This run uses the ASAP7 PDK with modified .lib files. The gates' delay, capacitance and power values were changed, so the results differ from those of the original ASAP7. The other PDK files (.lef, .gds, wire RC) are unchanged.

$ cat config.mk
export PLATFORM = asap7
export DESIGN_NAME = dr_mem_port_flat
export DESIGN_NICKNAME = d
export VERILOG_FILES = /design/src/rtl/dr_mem_port_if.sv /design/src/rtl/dr_mem_port.sv /design/src/flat_wrapper.sv
export SDC_FILE = /design/constraint.sdc
export NUM_CORES = 1
export LEC_CHECK = 0
export BC_NLDM_LIB_FILES = /design/modified/asap7sc7p5t_AO_RVT_FF_nldm_211120.lib /design/modified/asap7sc7p5t_INVBUF_RVT_FF_nldm_220122.lib /design/modified/asap7sc7p5t_OA_RVT_FF_nldm_211120.lib /design/modified/asap7sc7p5t_SIMPLE_RVT_FF_nldm_211120.lib /design/modified/asap7sc7p5t_SEQ_RVT_FF_nldm_220123.lib
export BUFFER_PORTS_ARGS = -buffer_cell BUFx2_ASAP7_75t_R
export CORE_MARGIN = 3
export CORE_UTILIZATION = 46
export CORNER = BC
export CTS_BUF_LIST = BUFx4_ASAP7_75t_R BUFx8_ASAP7_75t_R
export DETAILED_ROUTE_END_ITERATION = 7
export GPL_TIMING_DRIVEN = 0
export MAX_ROUTING_LAYER = M5
export PLACE_DENSITY = 0.77
export REMOVE_ABC_BUFFERS = 1
export SLEW_MARGIN = 20
export SYNTH_ARGS = -nofsm -noshare
export SYNTH_HDL_FRONTEND = slang
export SYNTH_SLANG_ARGS = --single-unit
export TNS_END_PERCENT = 100
$ cat constraint.sdc
# times in ps, capacitances in fF
create_clock -name clk -period 110 [get_ports clk]
set_clock_uncertainty 20 [all_clocks]
set_input_delay 22 -clock clk [delete_from_list [all_inputs] [get_ports clk]]
set_output_delay 22 -clock clk [all_outputs]
set_load 3 [all_outputs]
$ cat src/rtl/dr_mem_port_if.sv
// Bus/memory-side signal bundle for the dr_mem_port data register.
// Latency: none; pure wiring between the control unit, the memory and the register.
// Backpressure: the master stalls while busy is high and resumes on mem_done.
interface dr_mem_port_if #(
  parameter int BUS_W  = 16,
  parameter int DATA_W = 8
);
  // Control-unit side requests and bus data
  logic [BUS_W-1:0]  in_bus;
  logic              Read;
  logic              Write;
  logic              Mem_Read;
  logic              Mem_Write;
  // Memory side
  logic [DATA_W-1:0] memory_out;
  logic [DATA_W-1:0] memory_in;
  logic              mem_we;
  // Results and status
  logic [BUS_W-1:0]  out_bus;
  logic              busy;
  logic              mem_done;
  logic              collision;

  // Control unit plus memory model drive the requests and memory read data
  modport master (
    output in_bus, Read, Write, Mem_Read, Mem_Write, memory_out,
    input  memory_in, mem_we, out_bus, busy, mem_done, collision
  );

  // The data register itself
  modport slave (
    input  in_bus, Read, Write, Mem_Read, Mem_Write, memory_out,
    output memory_in, mem_we, out_bus, busy, mem_done, collision
  );
endinterface

$ cat src/rtl/dr_mem_port.sv
// Data register between the internal bus and data memory, with multi-cycle memory sequencing.
// Latency: out_bus 1 cycle after Read; memory read/write completes MEM_LAT edges after acceptance.
// Backpressure: busy is high while a sequence runs; requests arriving then are dropped and flagged on collision.
module dr_mem_port #(
  parameter int BUS_W    = 16,
  parameter int DATA_W   = 8,
  parameter int MEM_LAT  = 2,
  parameter int SIGN_EXT = 0
) (
  input  logic          clk,
  input  logic          rst,
  dr_mem_port_if.slave  io_dr
);

  localparam logic [1:0] S_IDLE    = 2'd0;
  localparam logic [1:0] S_RD_WAIT = 2'd1;
  localparam logic [1:0] S_WR_WAIT = 2'd2;

  // The counter starts at MEM_LAT-1 so the finishing edge is exactly MEM_LAT edges after acceptance
  localparam logic [3:0] LAT_M1 = 4'(MEM_LAT - 1);

  logic [1:0]        r_state;
  logic [3:0]        r_cnt;
  logic [DATA_W-1:0] r_data;
  logic [BUS_W-1:0]  r_out_bus;
  logic              r_mem_we;
  logic              r_busy;
  logic              r_done;
  logic              r_coll;

  logic [BUS_W-1:0]  w_ext;
  logic              w_any_req;

  // Register value widened to the bus, zero- or sign-filled
  generate
    if (BUS_W > DATA_W) begin : g_ext
      logic w_fill;
      assign w_fill = (SIGN_EXT != 0) & r_data[DATA_W-1];
      assign w_ext  = {{(BUS_W - DATA_W){w_fill}}, r_data};
    end else begin : g_noext
      assign w_ext = r_data;
    end
  endgenerate

  // Any request that would be dropped while a sequence is running
  assign w_any_req = io_dr.Write | io_dr.Mem_Read | io_dr.Mem_Write;

  // Sequencer, register and registered bus output
  always_ff @(posedge clk) begin
    if (rst) begin
      r_state   <= S_IDLE;
      r_cnt     <= 4'd0;
      r_data    <= '0;
      r_out_bus <= '0;
      r_mem_we  <= 1'b0;
      r_busy    <= 1'b0;
      r_done    <= 1'b0;
      r_coll    <= 1'b0;
    end else begin
      // Read is honoured in every state and returns the pre-edge register
      r_out_bus <= io_dr.Read ? w_ext : '0;
      r_done    <= 1'b0;
      r_coll    <= 1'b0;

      case (r_state)
        S_IDLE: begin
          if (io_dr.Mem_Read) begin
            // Read wins; a concurrent bus load or memory write is lost
            r_state <= S_RD_WAIT;
            r_cnt   <= LAT_M1;
            r_busy  <= 1'b1;
            r_coll  <= io_dr.Write | io_dr.Mem_Write;
          end else if (io_dr.Mem_Write) begin
            // A simultaneous Write loads first so the fresh value is what gets stored
            r_state  <= S_WR_WAIT;
            r_cnt    <= LAT_M1;
            r_busy   <= 1'b1;
            r_mem_we <= 1'b1;
            if (io_dr.Write) begin
              r_data <= io_dr.in_bus[DATA_W-1:0];
            end
          end else if (io_dr.Write) begin
            r_data <= io_dr.in_bus[DATA_W-1:0];
          end
        end

        S_RD_WAIT: begin
          r_coll <= w_any_req;
          if (r_cnt != 4'd0) begin
            r_cnt <= r_cnt - 4'd1;
          end else begin
            r_data  <= io_dr.memory_out;
            r_busy  <= 1'b0;
            r_done  <= 1'b1;
            r_state <= S_IDLE;
          end
        end

        S_WR_WAIT: begin
          // Register (and so memory_in) is frozen while the write strobe is up
          r_coll <= w_any_req;
          if (r_cnt != 4'd0) begin
            r_cnt <= r_cnt - 4'd1;
          end else begin
            r_mem_we <= 1'b0;
            r_busy   <= 1'b0;
            r_done   <= 1'b1;
            r_state  <= S_IDLE;
          end
        end

        default: begin
          r_state  <= S_IDLE;
          r_cnt    <= 4'd0;
          r_mem_we <= 1'b0;
          r_busy   <= 1'b0;
        end
      endcase
    end
  end

  assign io_dr.memory_in = r_data;
  assign io_dr.out_bus   = r_out_bus;
  assign io_dr.mem_we    = r_mem_we;
  assign io_dr.busy      = r_busy;
  assign io_dr.mem_done  = r_done;
  assign io_dr.collision = r_coll;

endmodule

$ cat src/flat_wrapper.sv
// flat-port wrapper written by rule: the top's interface ports become plain ports
module dr_mem_port_flat 
#(
  parameter int BUS_W    = 16,
  parameter int DATA_W   = 8,
  parameter int MEM_LAT  = 2,
  parameter int SIGN_EXT = 0
)
  (clk, rst, io_dr_in_bus, io_dr_Read, io_dr_Write, io_dr_Mem_Read, io_dr_Mem_Write, io_dr_memory_out, io_dr_memory_in, io_dr_mem_we, io_dr_out_bus, io_dr_busy, io_dr_mem_done, io_dr_collision);
  dr_mem_port_if #(.BUS_W(BUS_W), .DATA_W(DATA_W)) io_dr_i ();
  input  logic clk;
  input  logic rst;
  input wire logic [$bits(io_dr_i.in_bus)-1:0] io_dr_in_bus;
  input wire logic [$bits(io_dr_i.Read)-1:0] io_dr_Read;
  input wire logic [$bits(io_dr_i.Write)-1:0] io_dr_Write;
  input wire logic [$bits(io_dr_i.Mem_Read)-1:0] io_dr_Mem_Read;
  input wire logic [$bits(io_dr_i.Mem_Write)-1:0] io_dr_Mem_Write;
  input wire logic [$bits(io_dr_i.memory_out)-1:0] io_dr_memory_out;
  output wire logic [$bits(io_dr_i.memory_in)-1:0] io_dr_memory_in;
  output wire logic [$bits(io_dr_i.mem_we)-1:0] io_dr_mem_we;
  output wire logic [$bits(io_dr_i.out_bus)-1:0] io_dr_out_bus;
  output wire logic [$bits(io_dr_i.busy)-1:0] io_dr_busy;
  output wire logic [$bits(io_dr_i.mem_done)-1:0] io_dr_mem_done;
  output wire logic [$bits(io_dr_i.collision)-1:0] io_dr_collision;
  assign io_dr_i.in_bus = io_dr_in_bus;
  assign io_dr_i.Read = io_dr_Read;
  assign io_dr_i.Write = io_dr_Write;
  assign io_dr_i.Mem_Read = io_dr_Mem_Read;
  assign io_dr_i.Mem_Write = io_dr_Mem_Write;
  assign io_dr_i.memory_out = io_dr_memory_out;
  assign io_dr_memory_in = io_dr_i.memory_in;
  assign io_dr_mem_we = io_dr_i.mem_we;
  assign io_dr_out_bus = io_dr_i.out_bus;
  assign io_dr_busy = io_dr_i.busy;
  assign io_dr_mem_done = io_dr_i.mem_done;
  assign io_dr_collision = io_dr_i.collision;
  dr_mem_port #(.BUS_W(BUS_W), .DATA_W(DATA_W), .MEM_LAT(MEM_LAT), .SIGN_EXT(SIGN_EXT)) u_core (.clk(clk), .rst(rst), .io_dr(io_dr_i));
endmodule
$ cat asap7_excerpts/config.mk
# Some lines of asap7/config.mk
# The design's config.mk overrides what is set with ?=.
export DONT_USE_CELLS          = *x1p*_ASAP7* *xp*_ASAP7*
export DONT_USE_CELLS          += SDF* ICG*
export IO_PLACER_H             ?= M4
export IO_PLACER_V             ?= M5
export MIN_ROUTING_LAYER       ?= M2
export MIN_CLK_ROUTING_LAYER   ?= M4
export MAX_ROUTING_LAYER       ?= M7
$ cat asap7_excerpts/tech.lef
# Some lines of asap7/lef/asap7_tech_1x_201209.lef
LAYER M2
  TYPE ROUTING ;
  DIRECTION HORIZONTAL ;
  WIDTH 0.018 ;
  PITCH 0.045 0.036 ;
END M2
LAYER M3
  TYPE ROUTING ;
  DIRECTION VERTICAL ;
  PITCH 0.036 ;
  WIDTH 0.018 ;
END M3
LAYER M4
  TYPE ROUTING ;
  DIRECTION HORIZONTAL ;
  PITCH 0.048 ;
  WIDTH 0.024 ;
END M4
LAYER M5
  TYPE ROUTING ;
  DIRECTION VERTICAL ;
  PITCH 0.048 ;
  WIDTH 0.024 ;
END M5
LAYER M6
  TYPE ROUTING ;
  DIRECTION HORIZONTAL ;
  PITCH 0.064 ;
  WIDTH 0.032 ;
END M6
LAYER M7
  TYPE ROUTING ;
  DIRECTION VERTICAL ;
  PITCH 0.064 ;
  WIDTH 0.032 ;
  TYPE ROUTING ;
  DIRECTION VERTICAL ;
END M7
# Some lines of asap7/lef/asap7sc7p5t_28_R_1x_220121a.lef
SITE asap7sc7p5t
  CLASS CORE ;
  SIZE 0.054 BY 0.270 ;
END asap7sc7p5t
$ cat asap7_excerpts/setRC.tcl
# Some lines of asap7/setRC.tcl
# kohm/um and fF/um, for estimates until the routed wires are extracted.
set_layer_rc -layer M2 -resistance 4.62311E-02 -capacitance 1.84542E-01
set_layer_rc -layer M3 -resistance 3.63251E-02 -capacitance 1.53955E-01
set_layer_rc -layer M4 -resistance 2.03083E-02 -capacitance 1.89434E-01
set_layer_rc -layer M5 -resistance 1.93005E-02 -capacitance 1.71593E-01
set_layer_rc -layer M6 -resistance 1.18619E-02 -capacitance 1.76146E-01
set_layer_rc -layer M7 -resistance 1.25311E-02 -capacitance 1.47030E-01
set_wire_rc -signal -resistance 3.23151E-02 -capacitance 1.73323E-01
set_wire_rc -clock -resistance 5.13971E-02 -capacitance 1.44549E-01
$ cat asap7_excerpts/modified/cells.lib
/* modified .lib (not the original values) */
/* An excerpt, not the whole library; the values are the modified ones that the flow read. It holds,
   for a selection of cell families, the type with the most total area after synthesis (run 1). It
   also covers part of the worst setup path after synthesis (run 1). Delay tables are given for some
   arcs of that path, cut to the rows and columns near its slews and loads. Of an arc's conditions,
   only those that set its delay on the path are kept. The other tables are samples, cut to their
   first index points. All files have the units and conditions of the first. Everything else is left
   out. */
/* /design/modified/asap7sc7p5t_AO_RVT_FF_nldm_211120.lib (modified) */
library (asap7sc7p5t_AO_RVT_FF_nldm_211120) {
  delay_model : table_lookup;
  capacitive_load_unit (1,ff);
  leakage_power_unit : "1pW";
  time_unit : "1ps";
  voltage_unit : "1V";
  nom_voltage : 0.77;
  lu_table_template (delay_template_7x7_x1) {
    variable_1 : input_net_transition;
    variable_2 : total_output_net_capacitance;
  }
  power_lut_template (power_template_7x7_x1) {
    variable_1 : input_transition_time;
    variable_2 : total_output_net_capacitance;
  }
  cell (AOI211x1_ASAP7_75t_R) {
    area : 0.17496;
    leakage_power () {
      value : 110.179;
    }
    pin (Y) {
      direction : output;
      function : "(!A1 * !B * !C) + (!A2 * !B * !C)";
      timing () {
        related_pin : "A1";
        timing_sense : negative_unate;
        timing_type : combinational;
        cell_rise (delay_template_7x7_x1) {
          index_1 ("5, 10, 20");
          index_2 ("0.72, 1.44");
          values ( \
            "8.27892, 10.6486", \
            "9.18256, 11.5631", \
            "10.5161, 13.0707" \
          );
        }
      }
      internal_power () {
        related_pin : "C";
        when : "(!A1 * !A2 * !B)";
        rise_power (power_template_7x7_x1) {
          index_1 ("5, 10");
          index_2 ("0.72, 1.44, 2.88");
          values ( \
            "0.201031, 0.204537, 0.207694", \
            "0.196547, 0.198928, 0.202182" \
          );
        }
      }
    }
    pin (A1) {
      direction : input;
      capacitance : 0.851666;
    }
    pin (A2) {
      direction : input;
      capacitance : 0.92721;
    }
    pin (B) {
      direction : input;
      capacitance : 0.906818;
    }
    pin (C) {
      direction : input;
      capacitance : 0.985502;
    }
  }
}
/* /design/modified/asap7sc7p5t_INVBUF_RVT_FF_nldm_220122.lib (modified) */
library (asap7sc7p5t_INVBUF_RVT_FF_nldm_211120) {
  lu_table_template (delay_template_7x7_x1) {
    variable_1 : input_net_transition;
    variable_2 : total_output_net_capacitance;
  }
  power_lut_template (power_template_7x7_x1) {
    variable_1 : input_transition_time;
    variable_2 : total_output_net_capacitance;
  }
  cell (BUFx2_ASAP7_75t_R) {
    area : 0.0729;
    leakage_power () {
      value : 196.572;
    }
    pin (Y) {
      direction : output;
      function : "A";
    }
    pin (A) {
      direction : input;
      capacitance : 0.709762;
    }
  }
  cell (BUFx3_ASAP7_75t_R) {
    area : 0.08748;
    pin (Y) {
      direction : output;
      function : "A";
      timing () {
        related_pin : "A";
        timing_sense : positive_unate;
        timing_type : combinational;
        cell_fall (delay_template_7x7_x1) {
          index_1 ("20, 40");
          index_2 ("2.88, 5.76, 11.52");
          values ( \
            "12.5673, 14.4133, 17.6857", \
            "15.7716, 17.6994, 21.0363" \
          );
        }
      }
    }
    pin (A) {
      direction : input;
      capacitance : 0.853021;
    }
  }
  cell (INVx1_ASAP7_75t_R) {
    area : 0.04374;
    leakage_power () {
      value : 55.4475;
    }
    pin (Y) {
      direction : output;
      function : "!A";
      timing () {
        related_pin : "A";
        timing_sense : negative_unate;
        timing_type : combinational;
        cell_rise (delay_template_7x7_x1) {
          index_1 ("5, 10");
          index_2 ("0.72, 1.44");
          values ( \
            "3.50068, 4.83177", \
            "4.49689, 5.96524" \
          );
        }
      }
      internal_power () {
        related_pin : "A";
        rise_power (power_template_7x7_x1) {
          index_1 ("5, 10");
          index_2 ("0.72, 1.44");
          values ( \
            "0.0874238, 0.0900385", \
            "0.0841742, 0.0857478" \
          );
        }
      }
    }
    pin (A) {
      direction : input;
      capacitance : 0.615344;
    }
  }
}
/* /design/modified/asap7sc7p5t_OA_RVT_FF_nldm_211120.lib (modified) */
library (asap7sc7p5t_OA_RVT_FF_nldm_211120) {
  lu_table_template (delay_template_7x7_x1) {
    variable_1 : input_net_transition;
    variable_2 : total_output_net_capacitance;
  }
  cell (OA211x2_ASAP7_75t_R) {
    area : 0.11664;
    leakage_power () {
      value : 239.517;
    }
    pin (Y) {
      direction : output;
      function : "(A1 * B * C) + (A2 * B * C)";
    }
    pin (A1) {
      direction : input;
      capacitance : 0.600694;
    }
    pin (A2) {
      direction : input;
      capacitance : 0.633165;
    }
    pin (B) {
      direction : input;
      capacitance : 0.485089;
    }
    pin (C) {
      direction : input;
      capacitance : 0.49646;
    }
  }
  cell (OAI21x1_ASAP7_75t_R) {
    area : 0.11664;
    pin (Y) {
      direction : output;
      function : "(!A1 * !A2) + (!B)";
      timing () {
        related_pin : "B";
        timing_sense : negative_unate;
        timing_type : combinational;
        when : "(!A1 * A2)";
        cell_rise (delay_template_7x7_x1) {
          index_1 ("5, 10, 20");
          index_2 ("0.72, 1.44, 2.88");
          values ( \
            "4.19923, 5.15606, 7.04292", \
            "5.36643, 6.58207, 8.59502", \
            "6.98357, 8.63704, 11.267" \
          );
        }
      }
    }
    pin (A1) {
      direction : input;
      capacitance : 1.37552;
    }
    pin (A2) {
      direction : input;
      capacitance : 1.1976;
    }
    pin (B) {
      direction : input;
      capacitance : 1.53057;
    }
  }
}
/* /design/modified/asap7sc7p5t_SIMPLE_RVT_FF_nldm_211120.lib (modified) */
library (asap7sc7p5t_SIMPLE_RVT_FF_nldm_250407) {
  lu_table_template (delay_template_7x7) {
    variable_1 : input_net_transition;
    variable_2 : total_output_net_capacitance;
  }
  cell (AND3x1_ASAP7_75t_R) {
    area : 0.08748;
    cell_leakage_power : 144.44;
    leakage_power () {
      value : 144.44;
    }
    pin (Y) {
      direction : output;
      function : "(A * B * C)";
    }
    pin (A) {
      direction : input;
      capacitance : 0.659855;
    }
    pin (B) {
      direction : input;
      capacitance : 0.618571;
    }
    pin (C) {
      direction : input;
      capacitance : 0.651871;
    }
  }
  cell (AND4x1_ASAP7_75t_R) {
    area : 0.10206;
    pin (Y) {
      direction : output;
      function : "(A * B * C * D)";
      timing () {
        related_pin : "B";
        timing_sense : positive_unate;
        timing_type : combinational;
        cell_fall (delay_template_7x7) {
          index_1 ("5, 10, 20");
          index_2 ("0.72, 1.44");
          values ( \
            "6.26305, 7.36109", \
            "7.21723, 8.31676", \
            "8.76865, 9.89754" \
          );
        }
      }
    }
    pin (A) {
      direction : input;
      capacitance : 0.664166;
    }
    pin (B) {
      direction : input;
      capacitance : 0.619998;
    }
    pin (C) {
      direction : input;
      capacitance : 0.618232;
    }
    pin (D) {
      direction : input;
      capacitance : 0.636357;
    }
  }
  cell (NAND2x2_ASAP7_75t_R) {
    area : 0.1458;
    cell_leakage_power : 238.057;
    leakage_power () {
      value : 238.057;
    }
    pin (Y) {
      direction : output;
      function : "(!A) + (!B)";
      timing () {
        related_pin : "A";
        timing_sense : negative_unate;
        timing_type : combinational;
        cell_rise (delay_template_7x7) {
          index_1 ("5, 10, 20");
          index_2 ("1.44, 2.88, 5.76");
          values ( \
            "5.08347, 6.41511, 8.99996", \
            "6.17009, 7.50981, 10.1111", \
            "8.06863, 9.67223, 12.3862" \
          );
        }
      }
    }
    pin (A) {
      direction : input;
      capacitance : 1.80522;
    }
    pin (B) {
      direction : input;
      capacitance : 1.91071;
    }
  }
  cell (NOR2x1_ASAP7_75t_R) {
    area : 0.08748;
    cell_leakage_power : 61.4697;
    leakage_power () {
      value : 61.4697;
    }
    pin (Y) {
      direction : output;
      function : "(!A * !B)";
      timing () {
        related_pin : "A";
        timing_sense : negative_unate;
        timing_type : combinational;
        cell_rise (delay_template_7x7) {
          index_1 ("5, 10, 20");
          index_2 ("0.72, 1.44, 2.88");
          values ( \
            "4.87375, 6.23068, 8.88466", \
            "5.74918, 7.14942, 9.81667", \
            "6.87701, 8.54648, 11.5102" \
          );
        }
      }
    }
    pin (A) {
      direction : input;
      capacitance : 0.926024;
    }
    pin (B) {
      direction : input;
      capacitance : 0.938561;
    }
  }
  cell (OR3x1_ASAP7_75t_R) {
    area : 0.08748;
    cell_leakage_power : 162.359;
    leakage_power () {
      value : 162.359;
    }
    pin (Y) {
      direction : output;
      function : "(A) + (B) + (C)";
    }
    pin (A) {
      direction : input;
      capacitance : 0.614473;
    }
    pin (B) {
      direction : input;
      capacitance : 0.576396;
    }
    pin (C) {
      direction : input;
      capacitance : 0.607492;
    }
  }
  cell (OR4x1_ASAP7_75t_R) {
    area : 0.10206;
    pin (Y) {
      direction : output;
      function : "(A) + (B) + (C) + (D)";
      timing () {
        related_pin : "D";
        timing_sense : positive_unate;
        timing_type : combinational;
        cell_fall (delay_template_7x7) {
          index_1 ("10, 20, 40");
          index_2 ("1.44, 2.88, 5.76");
          values ( \
            "26.5247, 30.8035, 38.0133", \
            "27.9025, 32.1811, 39.3779", \
            "30.1209, 34.4612, 41.7194" \
          );
        }
      }
    }
    pin (A) {
      direction : input;
      capacitance : 0.617514;
    }
    pin (B) {
      direction : input;
      capacitance : 0.576826;
    }
    pin (C) {
      direction : input;
      capacitance : 0.575594;
    }
    pin (D) {
      direction : input;
      capacitance : 0.592616;
    }
  }
  cell (TIELOx1_ASAP7_75t_R) {
    area : 0.04374;
    cell_leakage_power : 2.45626;
    leakage_power () {
      value : 2.45626;
    }
    pin (L) {
      direction : output;
      function : "0";
    }
  }
  cell (XNOR2x2_ASAP7_75t_R) {
    area : 0.16038;
    cell_leakage_power : 294.837;
    leakage_power () {
      value : 294.837;
    }
    pin (Y) {
      direction : output;
      function : "(A * B) + (!A * !B)";
      timing () {
        related_pin : "A";
        timing_sense : non_unate;
        timing_type : combinational;
        cell_rise (delay_template_7x7) {
          index_1 ("5, 10, 20");
          index_2 ("1.44, 2.88, 5.76");
          values ( \
            "17.625, 19.5523, 23.0125", \
            "18.6071, 20.539, 23.9957", \
            "20.326, 22.2554, 25.721" \
          );
        }
      }
    }
    pin (A) {
      direction : input;
      capacitance : 1.29869;
    }
    pin (B) {
      direction : input;
      capacitance : 1.21721;
    }
  }
}
/* /design/modified/asap7sc7p5t_SEQ_RVT_FF_nldm_220123.lib (modified) */
library (asap7sc7p5t_SEQ_RVT_FF_nldm_220123) {
  lu_table_template (delay_template_7x7) {
    variable_1 : input_net_transition;
    variable_2 : total_output_net_capacitance;
  }
  power_lut_template (passive_power_template_7x1) {
    variable_1 : input_transition_time;
  }
  cell (DFFHQNx1_ASAP7_75t_R) {
    area : 0.2916;
    leakage_power () {
      value : 194.4;
    }
    pin (QN) {
      direction : output;
      function : "IQN";
      timing () {
        related_pin : "CLK";
        timing_sense : non_unate;
        timing_type : rising_edge;
        cell_fall (delay_template_7x7) {
          index_1 ("5, 10");
          index_2 ("2.88, 5.76");
          values ( \
            "24.108, 29.2468", \
            "24.9951, 30.1333" \
          );
        }
      }
    }
    pin (CLK) {
      direction : input;
      capacitance : 0.51679;
      internal_power () {
        when : "(!D * !QN)";
        fall_power (passive_power_template_7x1) {
          index_1 ("5, 10, 20");
          values ( \
            "0.598549, 0.593718, 0.589418" \
          );
        }
      }
    }
    pin (D) {
      direction : input;
      capacitance : 0.615136;
    }
    ff (IQN,IQNN) {
      clocked_on : "CLK";
      next_state : "!D";
    }
  }
}
# results with the modified .lib
# Yosys cells after proc, flatten, opt, wreduce, memory -nomap -nowiden
# Cells that the tools add are included.
# word_totals
output_inout_bits	28
elab_cells	57
reg_bits	34
inputBits	30
# classes
addsub	1
mux	21
bitwise	6
n_eq_ne	10
n_reduce_logical	10
# ops
op	n
8-bit two-way mux	3
8-bit case mux with 2 select lines	1
4-bit two-way mux	3
2-bit inequality test, second input constant	6
4-bit case mux with 2 select lines	1
4-bit AND reduction	2
1-bit two-way mux	6
2-bit two-way mux	3
2-bit OR reduction	3
1-bit case mux with 2 select lines	2
2-bit case mux with 2 select lines	1
2-bit AND reduction	2
4-bit nonzero test	1
4-bit by 1-bit subtractor with 4-bit output, second input constant	1
3-bit inequality test, second input constant	1
1-bit NOT	3
1-bit bitwise OR	3
1-bit case mux with 3 select lines	1
2-bit by 1-bit equality test with 1-bit output, second input constant	1
2-bit equality test, second input constant	1
2-bit zero test	1
2-bit by 1-bit inequality test with 1-bit output, second input constant	1
2-bit nonzero test	1

# Depth between registers and ports, before layout
# Gate-level depths: netlist (run 1).
# logic_depth
depth_word	4
mapped_depth	5
ltp_nobuf	4

# Worst setup path after synthesis (run 1)
# No wires, ideal clock.
# synth_timing
path_kind	reg-to-reg
startpoint	register u_core.r_state[1]
endpoint	register u_core.r_data[6] (netlist: u_core.io_dr.memory_in[6])
setup_time_ps	8.6
arrival_time_ps	96.0
path_slack_ps	-14.6
path_stages_with_launch	6
path_cell_list	DFFHQNx1 -> BUFx3 -> AND4x1 -> BUFx2 -> OR4x1 -> OAI21x1
# synth_between
elab_chain_len	3
elab_cells_between_ends	8
cone_classes	4 x eq/ne; 1 x mux; 3 x reduce/logical
# synth_lines
item	line_no	source
start, declared	dr_mem_port.sv:22	logic [1:0] r_state;
start signal, assigned	dr_mem_port.sv:51	r_state <= S_IDLE;
start signal, assigned	dr_mem_port.sv:69	r_state <= S_RD_WAIT;
start signal, assigned	dr_mem_port.sv:75	r_state <= S_WR_WAIT;
2-bit by 1-bit equality test with 1-bit output / 2-bit zero test (equally long branches)	dr_mem_port.sv:65	case (r_state)
2-bit inequality test (no line) / 2-bit nonzero test (equally long branches)	n/a	
4-bit AND reduction (no line)	n/a	
end signal, assigned	dr_mem_port.sv:80	r_data <= io_dr.in_bus[DATA_W-1:0];
end signal, assigned	dr_mem_port.sv:83	r_data <= io_dr.in_bus[DATA_W-1:0];
end signal, assigned	dr_mem_port.sv:92	r_data <= io_dr.memory_out;
end, declared	dr_mem_port.sv:24	logic [DATA_W-1:0] r_data;
# Several ways; a longest one is shown, not always the timed one.
# A chain may end at the register's enable or synchronous reset.

# Worst setup path after layout (run 1)
# layout_timing
startpoint	register u_core.r_state[1]
endpoint	register u_core.r_data[7] (netlist: u_core.io_dr.memory_in[7])
# The elaborated chain is that of the path after synthesis.

# The excerpt's cells in the synthesized netlist (run 1)
# synth_cell_usage
cell	n	area_um2
DFFHQNx1	26	7.582
AOI211x1	9	1.575
INVx1	35	1.531
OA211x2	11	1.283
AND3x1	13	1.137
OAI21x1	9	1.050
BUFx2	12	0.875
OR3x1	10	0.875
NOR2x1	5	0.437
AND4x1	3	0.306
OR4x1	3	0.306
BUFx3	2	0.175
XNOR2x2	1	0.160
NAND2x2	1	0.146
TIELOx1	1	0.044
types not in the excerpt (8)	20	2.027
total	161	19.508

# Cell delays on the worst setup path before layout (run 1)
# No wires, ideal clock.
# synth_launch
path_kind	reg-to-reg
launch_clk_at_ps	0.0
# synth_arcs
cell	pins	edges	in_slew_ps	fanout	output_load_fF	cell_delay_ps
DFFHQNx1	CLK to QN	rise to fall	0.0	4	5.05	27.1
BUFx3	A to Y	fall to fall	20.2	10	6.61	14.9
AND4x1	B to Y	fall to fall	9.8	1	0.71	7.2
BUFx2	A to Y	fall to fall	3.6	9	6.91	13.8
OR4x1	D to Y	fall to fall	13.6	1	1.53	27.3
OAI21x1	B to Y	fall to rise	12.9	1	0.62	5.6
# synth_path_end
arrival_time_ps	96.0
required_ps	81.4
path_slack_ps	-14.6

# results with the modified .lib
==> run metrics, run 1 <==
Initial Utilization 48.48%; Slew @ Worst Pin 49.57 ps; num ports 58; residual DRC count 0; routed vias/inst roughly 5.7; largest net degree at the start of global routing 16; core area 40.24 um2; Post-Syn Instances 161; Antenna Nets Post-Route 0; Die ar. roughly 160 um2; total number of vias between 1,500 and 2,000; # fillers around 190; CTS Buffer Depth 2; Die W roughly 13 um; TritonCTS Sinks 26; fin worst setup slack -17.30 ps; Yosys reg bits 26; biggest cell delay along the critical path 34 ps; P&R area growth vs syn 37.22%; Tmin final 127.3 ps; post-synth design cell area ~20 um2; first-pass GRT wire length ~760 um; YS warnings 1; Peak VDD IR approximately 11 mV; Synth top area share roughly two fifths; Critical Path AT 128 ps; Final Util between 60% and 70%; Antenna diodes 0; FMAX just under 8000 MHz; crit path buf inv count 1; wire length per cell roughly 1.9 um; Worst Path Required between 100 and 150 ps; Die Y between 10 and 15 um; final hold vios 0; Startpoint Class flip-flop; Synth area leader DFFHQNx1; global placement routability congestion 0.4952; TritonCTS clock tree built; dpl hpwl 383.5 um; Setup crit end kind flip-flop; DR pass1 iterations 2; simple-gate share of the synthesized area 18.98%; CTS buffer count 3; main area contributors after synthesis DFFHQNx1 39%, AOI211x1 8.1%, INVx1 7.8%, OA211x2 6.6%, AND3x1 5.8%; Max-slew headroom between 80% and 90%; Slowest-stage cell, CP DFFHQNx2; failing checks setup timing; largest family of logic cells by synthesized area compound AO/OA/AOI/OAI gates; Post-Route WL between 500 and 600 um; Compound-Gate Fraction of Synth Area between 20% and 30%; vias in the first global route roughly 1,500; RSZ-0062 raised after global routing true; Netlist cell types 23; multi-input logic area 8.981 um2; cell row count 23; Clk pin slew, worst setup/hold paths about 14 ps; max-cap violation count 0; setup_tns -148.3 ps; clock root cell BUFx4; XOR/XNOR share of the synthesized area less than 1%; Seq/Total Area, Yosys ~40%; crit path max fanout 15; CTS H-tree lvls 1; I/O Buffers 41; Iter 0 DRT Violations 12; Power Density approximately 28,000 nW/um2; # setup viols final 14; syn_area_per_cell 0.1212 um2; CP cell instances INVx5, OR3x1, OA211x2, AOI211x1; critical path class reg2reg; register area roughly 7.6 um2; share of post-route cells with drive strength above 1 around 50%; total global routing overflow 0; status finished with violations; Hold Crit Class in2reg; Pleak ~0.033 uW; Setup Slack @ Placement -50.89 ps; GRT Util Overall 4.941%; CP top delay family flip-flops; fin. max-slew vios 0; Skew-Pair Late Insertion Delay ~27 ps; nets@finish roughly 260; Adder-Cell Fraction of Synth Area 0%; post-route clock period utilization 115.7%
[final timing paths]
kind / startpoint / endpoint / slack (ps) / depth (start not counted)
max: u_core.r_state[1] / u_core.io_dr.memory_in[7] / -17 / 4
min: io_dr_in_bus[5] / u_core.io_dr.memory_in[5] / 0.3 / 4
max reg2reg: u_core.r_state[1] / u_core.io_dr.memory_in[7] / -17 / 4
min reg2reg: u_core.io_dr.memory_in[6] / u_core.io_dr.out_bus[6] / 4 / 2
[synthesized netlist by cell type, drive strengths merged]
master  instances
OA211          11
XNOR2           1
DFFHQN         26
AND2            2
TIELO           1
AOI21           2
OR2             2
NAND2           1
OA21            5
BUF            16
OR3            10
OR4             3
OAI21           9
AND4            3
INV            36
AND3           13
NOR2            6
AOI211          9
AO21            5
[repair_timing]
item,CTS,global route
setup endpoints to repair,26,23
endpoints found under the hold margin,24,0
setup buffers,20,6
hold buffers,7,0
pin swaps,5,4
gates resized for setup,12,15
[layer usage]
metal	wire length, um	vias to the layer above	global-route usage [%]
M7	0	-	-
M6	0	0	-
M5	47	0	2.134
M4	55	29	1.786
M3	253	81	8.419
M2	157	802	6.094
M1	-	655	-
[flip-flops by register name (all words and copies together) (netlist names)]
register                cells
u_core.io_dr.out_bus        8
u_core.io_dr.mem_done       1
u_core.r_state              2
u_core.io_dr.memory_in      8
u_core.io_dr.busy           1
u_core.io_dr.mem_we         1
u_core.r_cnt                4
u_core.io_dr.collision      1
[worst reg2reg max path: cells and delay by family (launching register included)]
kind,cells,stage delay [ps]
and+or+nand+nor,1,23
DFF,1,34
buffers and inverters,1,11
AOI/OAI and AO/OA,2,33
[power by group]
group          internal (uW)  switching (uW)
Clock                   64.2             106
Sequential               323            21.3
Combinational           96.5             143
Total                    484             270
[stage by stage]
| stage | hold WS, ps | std cells | cell area [um2] | total power (uW) |
|---|---|---|---|---|
| final | 0.3301 | 276 | 26.77 | 754.5 |
| after global routing | 0.7863 | 276 | 26.77 | 776.4 |
| after CTS | 0.003456 | 270 | 25.94 | 735.4 |
| after detailed placement | 4.324 | 239 | 22.80 | 537.1 |
| after global placement | 3.375 | 239 | 22.80 | 532.9 |
| after floorplan | -0.07450 | 152 | 18.47 | 481.5 |
[cell families (layout without fill, tap and decap cells)]
family	Yosys count	after routing
compound gates	41	41
xor+xnor	1	1
simple gates	40	40
flops	26	26
other cells	1	8
buf+inv	52	114
[cells in the final DEF (no fill, tap or decap), types with 2 or more instances in the layout]
| master | instances |
|---|---|
| AND2x2 | 2 |
| OR2x2 | 2 |
| BUFx6f | 6 |
| AND3x1 | 12 |
| OA211x2 | 11 |
| NOR2x1 | 5 |
| OR3x1 | 10 |
| TIELOx1 | 8 |
| BUFx3 | 28 |
| AO21x1 | 5 |
| AND4x1 | 2 |
| OA21x2 | 5 |
| DFFHQNx1 | 24 |
| BUFx4 | 3 |
| OR4x1 | 3 |
| AOI211x1 | 9 |
| INVx1 | 27 |
| INVx2 | 8 |
| AOI21x1 | 2 |
| BUFx2 | 40 |
| OAI21x1 | 9 |
[final cells by class]
cell class | instances | area share [%]
Clock buffer | 4 | 1.797
Timing Repair Buffer | 74 | 23.31
Tie cell | 8 | 1.307
Tap cell | 46 | 5.011
Multi-Input combinational cell | 82 | 33.55
Inverter | 36 | 6.536
Sequential cell | 26 | 28.49
Power figures use the tool's default switching activity.
==> inputs of run 2 (changes only) <==
--- a/config.mk
+++ b/config.mk
@@ -14,7 +14,8 @@
 export DETAILED_ROUTE_END_ITERATION = 7
 export GPL_TIMING_DRIVEN = 0
 export MAX_ROUTING_LAYER = M5
-export PLACE_DENSITY = 0.77
+export PLACE_DENSITY = 0.84
+export RECOVER_POWER = 25
 export REMOVE_ABC_BUFFERS = 1
 export SLEW_MARGIN = 20
 export SYNTH_ARGS = -nofsm -noshare
# results with the modified .lib
==> run 2 against run 1 <==
Compared with the run above: the flow finishes with violations (hold timing, setup timing); design area up 4.8%; total power up 1.3%; first-iteration DRC count up 130%; register-to-register slack about the same; critical path depth up 1; wire length up 8.6%; clock power down 6%; global-route usage up 0.10 points; fmax up 1.1%; utilization up 3.2 points; die area unchanged; clock-buffer cell count down 1; critical path type unchanged; critical endpoint is now u_core.r_cnt[1]; highest routed layer unchanged.
==> run metrics, run 2 (synthesized netlist as in run 1, its figures left out) <==
status finished with violations (unchanged); failing checks hold timing, setup timing (was setup timing); final hold vios 1 (was 0); share of post-route cells with drive strength above 1 51.04% (was 49.57%); total number of vias 1,700 (was 1,567); Pleak 0.03616 uW (was 0.03256 uW); Net Sw Power 289.7 uW (was 270.3 uW); Antenna Nets Post-Route 0 (unchanged); Critical R2R Launch u_core.r_state[1] (unchanged); commonest non-fill, non-tap cells in the layout 43 x BUFx2, 29 x INVx1, 28 x BUFx3 (was 40 x BUFx2, 28 x BUFx3, 27 x INVx1); Worst Path Required 113 ps (was 111 ps); RSZ-0062 raised after global routing true (unchanged); global placement routability congestion 0.4906 (was 0.4952); Iter 0 DRT Violations 28 (was 12); largest net degree at the start of global routing 16 (unchanged); TritonCTS Sinks 26 (unchanged); Seq pwr share 44.8% (was 45.7%); clock root cell BUFx4 (unchanged); CTS H-tree lvls 1 (unchanged); Tmin final 125.9 ps (was 127.3 ps); Setup crit end kind flip-flop (unchanged); total global routing overflow 0 (unchanged); FMAX 7940 MHz (was 7856 MHz); dpl hpwl 365.7 um (was 383.5 um); worst hold start io_dr_in_bus[5] (unchanged); Die W 12.51 um (unchanged); Post-Route WL 558 um (was 514 um); routed vias/inst 5.923 (was 5.678); num ports 58 (unchanged); Clk pin slew, worst setup/hold paths 16 ps (was 14 ps); critical path class reg2reg (unchanged); Clk network pwr share 21.0% (was 22.5%); Final Util 69.71% (was 66.52%); Startpoint Class flip-flop (unchanged); residual DRC count 0 (unchanged); final instance area 28.05 um2 (was 26.77 um2); TritonCTS clock tree built (unchanged); fin. max-slew vios 0 (unchanged); Die Y 12.51 um (unchanged); Power Density 27,230 nW/um2 (was 28,180 nW/um2); Initial Utilization 48.48% (unchanged); Slew @ Worst Pin 50.75 ps (was 49.57 ps); most common cell after layout, fill and taps aside BUFx2 (unchanged); Max-slew headroom 84.14% (was 84.51%); nets@finish 272 (was 261); Hold Crit Class in2reg (unchanged); final hold slack -0.3369 ps (was 0.3301 ps); CP startpoint u_core.r_state[1] (unchanged); wire length per cell 1.944 um (was 1.862 um); Internal 474.2 uW (was 484.2 uW); cell row count 23 (unchanged); Antenna diodes 0 (unchanged); core area 40.24 um2 (unchanged); Critical Path AT 129 ps (was 128 ps); Comb pwr share 34.2% (was 31.8%); # setup viols final 21 (was 14); Sw Share 37.92% (was 35.82%); DR pass1 iterations 3 (was 2); placed instance area 22.80 um2 (unchanged); Die ar. 156.6 um2 (unchanged); post-route clock period utilization 114.5% (was 115.7%); I/O Buffers 41 (unchanged); crit path max fanout 5 (was 15); Skew-Pair Late Insertion Delay 28 ps (was 27 ps); GRT Util Overall 5.045% (was 4.941%); max-cap violation count 0 (unchanged); CTS Buffer Depth 2 (unchanged); P&R area growth vs syn 43.80% (was 37.22%); vias in the first global route 1,536 (unchanged); first-pass GRT wire length 780 um (was 758 um); fin worst setup slack -15.94 ps (was -17.30 ps); CTS buffer count 3 (unchanged); Peak VDD IR 10.24 mV (was 11.13 mV)
[run 2: cell types whose count changed in the layout (fill, tap and decap cells not counted)]
cell	before	now
INVx3	0	1
BUFx2	40	43
INVx2	8	6
BUFx6f	6	11
BUFx12f	0	1
AND4x2	1	2
INVx1	27	29
INVx4	0	1
BUFx8	1	0
[run 2: power by group through the flow]
stage,combinational (uW),sequential (uW),clock (uW)
floorplan,125,356,0
global placement,175,359,0
detailed placement,177,359,0
CTS,231,341,158
global route,273,344,166
finish,261,342,160
[run 2: per-layer routing]
layer	track usage [%]	routed length [um]
M2	6.693	176
M5	2.187	48
M4	1.579	65
M6	-	0
M3	8.360	268
M7	-	0
[run 2: critical path, stage by stage (launching register included)]
cell and delay, ps:
DFFHQNx2 28, BUFx6f 11, XNOR2x2 25, OR2x2 16, AO21x1 13, AOI21x1 7
[run 2: cell type report]
| class | instances | area (um2) |
|---|---|---|
| clock buffer | 3 | 0.3062 |
| timing repair buffer | 83 | 7.450 |
| multi-input combinational | 83 | 9.098 |
| fill | 174 | 12.19 |
| timing repair inverter | 1 | 0.07290 |
| tie | 8 | 0.3499 |
| clock inverter | 1 | 0.08748 |
| inverter | 36 | 1.720 |
| tap | 46 | 1.341 |
| sequential | 26 | 7.625 |
[run 2: path summary, 6_finish.rpt]
kind | end | slack (ps) | depth (start not counted)
setup reg to reg | u_core.r_cnt[1] | -16 | 5
hold reg to reg | u_core.io_dr.out_bus[6] | 4 | 2
hold / removal | u_core.io_dr.memory_in[5] | -0.3 | 4
setup / recovery | u_core.r_cnt[1] | -16 | 5
[run 2: what timing repair did]
action	in CTS	in global routing
pin swaps	6	13
setup buffers	19	10
hold endpoints to repair	24	4
gates cloned	2	1
resized for setup	22	16
endpoints found under the setup margin	27	26
hold buffers	8	4
[run 2: stage by stage]
stage | power [uW] | hold slack [ps] | cells | setup WS (ps) | setup TNS (ps)
2_1_floorplan | 481.5 | -0.07450 | 152 | -43.04 | -559.0
3_3_place_gp | 534.9 | 3.865 | 239 | -50.15 | -731.9
3_5_place_dp | 536.3 | 3.927 | 239 | -50.18 | -735.0
4_1_cts | 729.6 | 0.1348 | 272 | -13.78 | -139.6
5_1_grt | 783.5 | 0.1601 | 287 | -17.88 | -215.2
6_report | 764.0 | -0.3369 | 287 | -15.94 | -173.4
==> inputs of run 3 (changes only) <==
--- a/config.mk
+++ b/config.mk
@@ -17,6 +17,7 @@
 export PLACE_DENSITY = 0.84
 export RECOVER_POWER = 25
 export REMOVE_ABC_BUFFERS = 1
+export SKIP_LAST_GASP = 1
 export SLEW_MARGIN = 20
 export SYNTH_ARGS = -nofsm -noshare
 export SYNTH_HDL_FRONTEND = slang
# results with the modified .lib
==> run 3 against run 2 <==
Compared with the run above: the flow still finishes with violations (hold timing, setup timing); utilization fell by 0.14 points; first-iteration DRC count up 25%; global-route usage stayed put; sequential power hardly changed; register-to-register slack about the same; largest cell class unchanged.
==> run metrics, run 3 (synthesized netlist as in run 1, its figures left out) <==
Antenna diodes 0 (unchanged); DR pass1 iterations 2 (was 3); CTS buffer count 3 (unchanged); routed vias/inst 5.997 (was 5.923); FMAX 7913 MHz (was 7940 MHz); total number of vias 1,721 (was 1,700); Worst Path Required 112 ps (was 113 ps); num ports 58 (unchanged); TritonCTS Sinks 26 (unchanged); register area 7.625 um2 (unchanged); final hold slack -0.7598 ps (was -0.3369 ps); Die W 12.51 um (unchanged); CTS Buffer Depth 2 (unchanged); CTS H-tree lvls 1 (unchanged); Antenna Nets Post-Route 0 (unchanged); global placement routability congestion 0.4906 (unchanged); nets@finish 272 (unchanged); Setup crit end kind flip-flop (unchanged); crit path max fanout 6 (was 5); core area 40.24 um2 (unchanged); final hold vios 3 (was 1); final instance area 27.99 um2 (was 28.05 um2); Peak VDD IR 10.26 mV (was 10.24 mV); Post-Route WL 563 um (was 558 um); clock root cell BUFx4 (unchanged); setup_tns -183.6 ps (was -173.4 ps); Reg2Reg Depth 4 (was 5); post-route clock period utilization 114.9% (was 114.5%); Die Y 12.51 um (unchanged); status finished with violations (unchanged); failing checks hold timing, setup timing (unchanged); WL M4 63 um (was 65 um); critical path class reg2reg (unchanged); fin worst setup slack -16.37 ps (was -15.94 ps); Initial Utilization 48.48% (unchanged); # setup viols final 22 (was 21); Iter 0 DRT Violations 35 (was 28); non-filler cells, final 287 (unchanged); GRT Util Overall 5.045% (unchanged); M2 wire length 179 um (was 176 um); commonest non-fill, non-tap cells in the layout 43 x BUFx2, 29 x INVx1, 29 x BUFx3 (was 43 x BUFx2, 29 x INVx1, 28 x BUFx3); placed instance area 22.80 um2 (unchanged); M3 wire length 270 um (was 268 um); RSZ-0062 raised after global routing true (unchanged); largest net degree at the start of global routing 16 (unchanged); Max-slew headroom 84.34% (was 84.14%); Slew @ Worst Pin 50.12 ps (was 50.75 ps); cell row count 23 (unchanged); Startpoint Class flip-flop (unchanged); Clk pin slew, worst setup/hold paths 16 ps (about the same); dpl hpwl 365.7 um (unchanged); TritonCTS clock tree built (unchanged); Pleak 0.03593 uW (was 0.03616 uW); share of post-route cells with drive strength above 1 51.04% (unchanged); I/O Buffers 41 (unchanged); vias in the first global route 1,539 (was 1,536); wire length per cell 1.962 um (was 1.944 um); residual DRC count 0 (unchanged); Die ar. 156.6 um2 (unchanged); # fillers 174 (unchanged); max-cap violation count 0 (unchanged); dpl cells 239 (unchanged); total global routing overflow 0 (unchanged); multi-input logic area 9.098 um2 (unchanged); first-pass GRT wire length 779 um (was 780 um); P&R area growth vs syn 43.50% (was 43.80%); fin. max-slew vios 0 (unchanged); hold depth 4 (unchanged); most common cell after layout, fill and taps aside BUFx2 (unchanged); Tmin final 126.4 ps (was 125.9 ps); Power, Total 765.0 uW (was 764.0 uW); Hold Crit Class in2reg (unchanged); Power Density 27,330 nW/um2 (was 27,230 nW/um2); Skew-Pair Late Insertion Delay 29 ps (was 28 ps); Critical Path AT 128 ps (was 129 ps)
-- run 3: changes by cell type in the layout (fill, tap and decap cells not counted) --
| cell | previous run | this run |
|---|---|---|
| BUFx3 | 28 | 29 |
| BUFx6f | 11 | 10 |
-- run 3: critical path: stages, from the launching register on --
cell	delay (ps)
DFFHQNx3	36
BUFx3	12
OR3x1	16
OA211x2	25
AOI211x1	9
-- run 3: layout make-up --
type,count,share of cell area [%]
tie cells,8,1.250
repair buffers,83,26.41
clock inverters,1,0.3125
multi-input cells,83,32.50
well taps,46,4.792
clock buffers,3,1.094
repair inverters,1,0.2604
flip-flops and latches,26,27.24
inverters,36,6.146
-- run 3: routing by layer --
layer  up-vias  share of wire (%)  GRT usage [%]
M7           -                  0              -
M6           0                  0              -
M5           0                8.9          2.187
M4          37                 11          1.579
M3         127                 48          8.340
M2         877                 32          6.716
M1         680                  -              -
-- run 3: worst paths after layout --
kind,start,to,slack (ps)
setup / recovery,u_core.r_state[0],u_core.io_dr.memory_in[2],-16
hold / removal,io_dr_in_bus[5],u_core.io_dr.memory_in[5],-0.8
setup reg to reg,u_core.r_state[0],u_core.io_dr.memory_in[2],-16
hold reg to reg,u_core.r_cnt[3],u_core.r_cnt[3],5
-- run 3: repair_timing --
item | CTS | global route
gates resized for setup | 22 | 14
cloned | 2 | 1
setup endpoints to repair | 27 | 26
pin swaps | 5 | 11
hold endpoints to repair | 24 | 4
setup buffers | 19 | 10
hold buffers | 8 | 4
-- run 3: per-stage QoR --
step           util [%]  setup slack [ps]
3_3_place_gp      56.67            -50.15
2_1_floorplan         -            -43.04
5_1_grt           69.57            -17.88
3_5_place_dp      56.67            -50.18
6_report          69.57            -16.37
4_1_cts           65.33            -13.78
-- run 3: power by group --
| group | switching, uW | total (uW) | internal, uW |
|---|---|---|---|
| registers | 19.4 | 342 | 323 |
| clock network | 119 | 162 | 43.1 |
| logic | 153 | 261 | 107 |
